File: src/rtl/matrix_xfade.sv
// matrix_xfade: N_IN x N_OUT audio routing matrix with per-output linear
// crossfades. Each sample_strobe captures in_bus, then CALC produces one
// output per cycle through a single shared signed multiplier. DONE commits
// all outputs together and pulses out_valid. Route changes are written
// through a valid/ready port, and each change starts a 2^XF_LOG2-sample fade.
//
// Ports
//   clk, resetn      : clock, asynchronous active-low reset
//   sample_strobe    : one-cycle pulse per audio sample
//   in_bus           : N_IN signed samples, channel k at [k*BITSIZE +: BITSIZE]
//   cfg_valid/ready  : select-write handshake (ready only in idle, no strobe)
//   cfg_out, cfg_sel : destination index and new source index
//   out_bus          : N_OUT routed samples, same packing as in_bus
//   out_valid        : one-cycle pulse when out_bus is updated
//   overrun, cfg_err : sticky flags (strobe while busy, bad destination)
module matrix_xfade #(
  parameter int BITSIZE = 16,
  parameter int N_IN    = 9,
  parameter int N_OUT   = 11,
  parameter int SELBITS = 4,
  parameter int XF_LOG2 = 6
) (
  input  logic                     clk,
  input  logic                     resetn,
  input  logic                     sample_strobe,
  input  logic [N_IN*BITSIZE-1:0]  in_bus,
  input  logic                     cfg_valid,
  output logic                     cfg_ready,
  input  logic [SELBITS-1:0]       cfg_out,
  input  logic [SELBITS-1:0]       cfg_sel,
  output logic [N_OUT*BITSIZE-1:0] out_bus,
  output logic                     out_valid,
  output logic                     overrun,
  output logic                     cfg_err
);

  localparam int CW = (N_OUT > 1) ? $clog2(N_OUT) : 1;
  localparam int RW = XF_LOG2 + 1;
  // One guard bit above the worst-case |diff * ramp|
  localparam int PW = BITSIZE + XF_LOG2 + 3;

  localparam logic [RW-1:0]      RAMP_FULL = {1'b1, {XF_LOG2{1'b0}}};
  localparam logic [RW-1:0]      RAMP_ONE  = {{XF_LOG2{1'b0}}, 1'b1};
  localparam logic [SELBITS:0]   N_OUT_L   = (SELBITS+1)'(N_OUT);
  localparam logic [CW-1:0]      LAST_CH   = CW'(N_OUT - 1);
  localparam logic [CW-1:0]      CNT_ONE   = CW'(1);

  typedef enum logic [1:0] {
    IDLE = 2'd0,
    CALC = 2'd1,
    DONE = 2'd2
  } state_t;

  state_t                  state_q;
  logic [N_IN*BITSIZE-1:0] snap_q;
  logic [CW-1:0]           cnt_q;
  logic [SELBITS-1:0]      old_sel_q [N_OUT];
  logic [SELBITS-1:0]      new_sel_q [N_OUT];
  logic [RW-1:0]           ramp_q    [N_OUT];
  logic [BITSIZE-1:0]      stage_q   [N_OUT];
  logic [BITSIZE-1:0]      out_q     [N_OUT];
  logic                    out_valid_q;
  logic                    overrun_q;
  logic                    cfg_err_q;

  logic [SELBITS-1:0]      cur_old_sel_s;
  logic [SELBITS-1:0]      cur_new_sel_s;
  logic [RW-1:0]           cur_ramp_s;
  logic                    fading_s;
  logic [BITSIZE-1:0]      old_val_s;
  logic [BITSIZE-1:0]      new_val_s;
  logic signed [BITSIZE:0] diff_s;
  logic signed [PW-1:0]    prod_s;
  logic signed [PW-1:0]    shift_s;
  logic signed [PW-1:0]    old_ext_s;
  logic [BITSIZE-1:0]      res_d;
  logic                    cfg_xfer_s;

  // Select values outside 0..N_IN-1 route a silent (zero) source
  function automatic logic [BITSIZE-1:0] pick_src(
    input logic [N_IN*BITSIZE-1:0] bus,
    input logic [SELBITS-1:0]      sel
  );
    logic [BITSIZE-1:0] v;
    v = '0;
    for (int k = 0; k < N_IN; k++) begin
      v = (sel == SELBITS'(k)) ? bus[k*BITSIZE +: BITSIZE] : v;
    end
    return v;
  endfunction

  assign cfg_ready  = (state_q == IDLE) && !sample_strobe;
  assign cfg_xfer_s = cfg_valid && cfg_ready;

  // Shared datapath: selects the channel under cnt_q and computes its sample
  always_comb begin
    cur_old_sel_s = '0;
    cur_new_sel_s = '0;
    cur_ramp_s    = '0;
    for (int j = 0; j < N_OUT; j++) begin
      cur_old_sel_s = (cnt_q == CW'(j)) ? old_sel_q[j] : cur_old_sel_s;
      cur_new_sel_s = (cnt_q == CW'(j)) ? new_sel_q[j] : cur_new_sel_s;
      cur_ramp_s    = (cnt_q == CW'(j)) ? ramp_q[j]    : cur_ramp_s;
    end
    fading_s  = (cur_old_sel_s != cur_new_sel_s);
    old_val_s = pick_src(snap_q, cur_old_sel_s);
    new_val_s = pick_src(snap_q, cur_new_sel_s);
    diff_s    = $signed({new_val_s[BITSIZE-1], new_val_s})
              - $signed({old_val_s[BITSIZE-1], old_val_s});
    // Ramp is unsigned, so zero-extend it before the signed multiply
    prod_s    = $signed({{(PW-BITSIZE-1){diff_s[BITSIZE]}}, diff_s})
              * $signed({{(PW-RW){1'b0}}, cur_ramp_s});
    shift_s   = prod_s >>> XF_LOG2;
    old_ext_s = $signed({{(PW-BITSIZE){old_val_s[BITSIZE-1]}}, old_val_s});
    if (fading_s) begin
      res_d = BITSIZE'(shift_s + old_ext_s);
    end else begin
      res_d = new_val_s;
    end
  end

  // Control FSM, route table, staging and committed outputs
  always_ff @(posedge clk or negedge resetn) begin
    if (!resetn) begin
      state_q     <= IDLE;
      snap_q      <= '0;
      cnt_q       <= '0;
      out_valid_q <= 1'b0;
      overrun_q   <= 1'b0;
      cfg_err_q   <= 1'b0;
      for (int j = 0; j < N_OUT; j++) begin
        old_sel_q[j] <= '0;
        new_sel_q[j] <= '0;
        ramp_q[j]    <= '0;
        stage_q[j]   <= '0;
        out_q[j]     <= '0;
      end
    end else begin
      out_valid_q <= 1'b0;
      if (sample_strobe && (state_q != IDLE)) begin
        overrun_q <= 1'b1;
      end
      case (state_q)
        IDLE: begin
          if (sample_strobe) begin
            snap_q  <= in_bus;
            cnt_q   <= '0;
            state_q <= CALC;
          end else if (cfg_xfer_s) begin
            if ({1'b0, cfg_out} >= N_OUT_L) begin
              cfg_err_q <= 1'b1;
            end else begin
              for (int j = 0; j < N_OUT; j++) begin
                if (cfg_out == SELBITS'(j)) begin
                  if (old_sel_q[j] != new_sel_q[j]) begin
                    // Mid-fade: restart from the target we were heading to
                    old_sel_q[j] <= new_sel_q[j];
                    new_sel_q[j] <= cfg_sel;
                    ramp_q[j]    <= RAMP_ONE;
                  end else if (cfg_sel != new_sel_q[j]) begin
                    new_sel_q[j] <= cfg_sel;
                    ramp_q[j]    <= RAMP_ONE;
                  end
                end
              end
            end
          end
        end
        CALC: begin
          for (int j = 0; j < N_OUT; j++) begin
            if (cnt_q == CW'(j)) begin
              stage_q[j] <= res_d;
              if (fading_s) begin
                // ramp == 2^XF_LOG2 produced exactly the new source; fade ends
                if (ramp_q[j] == RAMP_FULL) begin
                  old_sel_q[j] <= new_sel_q[j];
                  ramp_q[j]    <= '0;
                end else begin
                  ramp_q[j] <= ramp_q[j] + RAMP_ONE;
                end
              end
            end
          end
          if (cnt_q == LAST_CH) begin
            state_q <= DONE;
          end else begin
            cnt_q <= cnt_q + CNT_ONE;
          end
        end
        DONE: begin
          out_q       <= stage_q;
          out_valid_q <= 1'b1;
          state_q     <= IDLE;
        end
        default: begin
          state_q <= IDLE;
        end
      endcase
    end
  end

  for (genvar g = 0; g < N_OUT; g++) begin : g_pack
    assign out_bus[g*BITSIZE +: BITSIZE] = out_q[g];
  end

  assign out_valid = out_valid_q;
  assign overrun   = overrun_q;
  assign cfg_err   = cfg_err_q;

endmodule

File: config.mk
export PLATFORM = ihp-sg13g2
export DESIGN_NAME = matrix_xfade
export DESIGN_NICKNAME = d
export VERILOG_FILES = /design/src/rtl/matrix_xfade.sv
export SDC_FILE = /design/constraint.sdc
export NUM_CORES = 2
export LEC_CHECK = 0
export BUFFER_PORTS_ARGS = -buffer_cell sg13g2_buf_2
export CAP_MARGIN = 20
export CORE_UTILIZATION = 55
export CTS_CLUSTER_DIAMETER = 30
export DETAILED_ROUTE_END_ITERATION = 12
export GPL_TIMING_DRIVEN = 0
export PLACE_DENSITY_LB_ADDON = 0.05
export SLEW_MARGIN = 20
export SYNTH_ARGS = -nofsm -noshare
export SYNTH_HDL_FRONTEND = slang
export SYNTH_SLANG_ARGS = --single-unit
File: constraint.sdc
create_clock -name clk -period 5.55 [get_ports clk]
set_clock_uncertainty 0.05 [all_clocks]
set_input_delay 0.2775 -clock clk [delete_from_list [all_inputs] [get_ports clk]]
set_output_delay 0.2775 -clock clk [all_outputs]
set_load 0.005 [all_outputs]
==> flow_summary.json <==
{
  "cp_max_fo": 8,
  "die_area_mm2": 0.166,
  "antenna_found_initial": 0,
  "min_path_cells": 2,
  "syn2layout_area_growth_pct": 33.0,
  "clk_latency_ps": 440,
  "crit_arrival_ps": 7000,
  "max_cap_viol_count": 0,
  "drt-total-wl_um": 213000,
  "place.gp.congestion": 0.549,
  "worstPathRequired_ps": 5790,
  "grtUsagemetal4_pct": 2.07,
  "reg2reg_to": "stage_q[95]",
  "cts_buffer_depth": 4,
  "whs_endpoint": "snap_q[135]",
  "nFillCells": 5792,
  "yosysUniqueCellTypes": 43,
  "via_per_inst": 6.64,
  "maxSlewViolCount": 0,
  "h-tree-depth": 5,
  "hold_path_class": "in2reg",
  "worstHoldStart": "in_bus[135]",
  "dp_cells": 5385,
  "grt.total_usage_pct": 16.1,
  "crit_slowest_cell": "nor3_1",
  "overflow": 0,
  "final_common_cell": "buf_1",
  "reg2reg_depth": 58,
  "worstSetupPathType": "reg2reg",
  "end_kind": "flip-flop",
  "core_area_mm2": 0.138,
  "outcome": "finished, violations left",
  "cts.sinks": 670,
  "rows": 98,
  "first_pass_iters": 5,
  "drc": 0,
  "top_level_ports": 336,
  "rsz0062_at_grt": "yes",
  "cts_root_buffer": "buf_16",
  "final-hold-violation-count": 0,
  "busiest_layer": "Metal2",
  "synth.avg_cell_area_um2": 16.2,
  "max_stage_delay_ps": 210,
  "synthCells": 4706,
  "yosysSeqAreaShare_pct": 43.0,
  "use_metal3_pct": 25.4,
  "r2r_start": "cnt_q[0]",
  "timing.final.ws_setup_ps": -1210,
  "yosys_warnings": 1,
  "worstSetupStartpointType": "flip-flop",
  "fin_cells": 6190,
  "drv_fanout": 1,
  "initial_core_util_pct": 55.3,
  "hpwl_um": 156000,
  "regToRegSetupSlack_ps": -1210,
  "grt_pass1_wl_um": 309000,
  "drt_iter0_drc": 3298,
  "slew_headroom_pct": 76.0,
  "port_buffers": 326,
  "clock.fmax_ghz": 0.148,
  "yosys.area.top_type_share_pct": 43.0,
  "netlist_top_cells_area": "dfrbpq_1 (43%), mux2_1 (12%), o21ai_1 (6.0%), nand2_1 (4.9%), buf_1 (4.3%)",
  "antennaDiodeCount": 0,
  "min_period_ps": 6760,
  "grt_pass1_vias": 40200,
  "final_cell_mix": "buf_1 (942), dfrbpq_1 (665), mux2_1 (506), o21ai_1 (506), nand2_1 (487)",
  "taps": 0,
  "routed-via-count": 41100,
  "synth_top_cell_by_area": "dfrbpq_1",
  "finalCritPeriodShare_pct": 122,
  "die_y_um": 407,
  "nNetsFinal": 6211,
  "drive_above_1_share_pct": 18.7,
  "clk_pin_slew_worst_paths_ps": 20,
  "wl_per_cell_um": 34.4,
  "synth_top_flop_cell": "dfrbpq_1",
  "grt_util_metal2_pct": 38.1,
  "ys_ff_latch": 670,
  "grt_max_degree": 17,
  "synth_nets": 4862,
  "setup_viol": 127,
  "die_width_um": 407,
  "cts_buffers": 223,
  "ant_nets": 0,
  "syn-cell-area_mm2": 0.0763,
  "violations": "fanout limit, setup timing",
  "tightest_slew_ps": 601,
  "cts_tree": "built"
}
metrics by stage:
step / cell area [µm²] / setup slack, ps / setup TNS (ps) / hold slack (ps) / utilization, %
2_1_floorplan: 76400 / -97.6 / -1360 / 213 / -
6_report: 101000 / -1210 / -81060 / 57.3 / 73.6
3_3_place_gp: 79400 / -3480 / -2118730 / 221 / 57.6
5_1_grt: 101000 / -1620 / -125830 / 3.25 / 73.6
4_1_cts: 100000 / -987 / -66230 / 0.623 / 72.8
3_5_place_dp: 81900 / -3090 / -352410 / 226 / 59.4
flip-flops by register name (all words and copies together) (netlist names):
| register | cells |
|---|---|
| out_bus | 176 |
| out_valid | 1 |
| snap_q | 144 |
| ramp_q | 77 |
| overrun | 1 |
| state_q | 2 |
| cfg_err | 1 |
| stage_q | 176 |
| new_sel_q | 44 |
| cnt_q | 4 |
| old_sel_q | 44 |
layer usage:
metal / up-vias / routed length [µm] / part of all wire (%)
Metal1: 19600 / - / -
Metal2: 19400 / 101000 / 48
Metal3: 2029 / 93700 / 44
Metal4: 72 / 17500 / 8.2
Metal5: - / 552 / 0.26
worst max-delay path, delay by kind of cell, from the launching register on:
family	cells	cell delay, ps
compound gates	15	1860
simple gates	16	1840
xor+xnor	3	330
flops	1	180
mux	1	210
buf+inv	23	2200
worst max-delay path by stage:
stage,start,endpoint,depth (start not counted)
5_1_grt,cnt_q[1],stage_q[31],60
6_report,cnt_q[0],stage_q[95],58
4_1_cts,cnt_q[1],stage_q[143],55
3_3_place_gp,resetn,out_bus[73],1
3_5_place_dp,cnt_q[3],stage_q[175],49
2_1_floorplan,cnt_q[0],stage_q[175],48
synthesized netlist by cell type (28+ instances only):
cell type and count:
a21o_1 84, a21oi_1 163, a221oi_1 70, a22oi_1 116
and2_1 86, and3_1 28, buf_1 451, buf_2 77
buf_4 53, dfrbpq_1 670, inv_1 86, mux2_1 513
nand2_1 510, nand2b_1 59, nand3_1 163, nand3b_1 28
nand4_1 66, nor2_1 281, nor2b_1 45, nor3_1 95
nor4_1 60, o21ai_1 506, or2_1 55, xnor2_1 209
xor2_1 84
logic make-up (layout without fill, tap and decap cells):
kind of cell    after synthesis  in the layout  share of synthesized area [%]
flops                       670            670                           43.0
compound gates              952            952                           12.6
xor+xnor                    293            293                           5.58
mux                         524            524                           12.8
buf+inv                     702           2186                           8.13
simple gates               1565           1565                           17.9
layout make-up:
| type | count | area (µm²) | area share (%) |
|---|---|---|---|
| Buffer | 580 | 5810 | 5.73 |
| Clock buffer | 268 | 11600 | 11.4 |
| Clock inverter | 92 | 642 | 0.633 |
| Inverter | 87 | 492 | 0.485 |
| Multi-Input combinational cell | 3334 | 37900 | 37.4 |
| Sequential cell | 670 | 32800 | 32.4 |
| Timing Repair Buffer | 1159 | 12100 | 12.0 |
timing repair:
| item | CTS | global route |
|---|---|---|
| setup buffers | 257 | 260 |
| resized for setup | 371 | 88 |
| hold buffers | 138 | 3 |
| setup endpoints to repair | 176 | 159 |
| endpoints found under the hold margin | 138 | 2 |
| pin swaps | 206 | 180 |
Power is not shown: default switching activity piles up to over one toggle a cycle in this logic, so the estimate is an artifact.
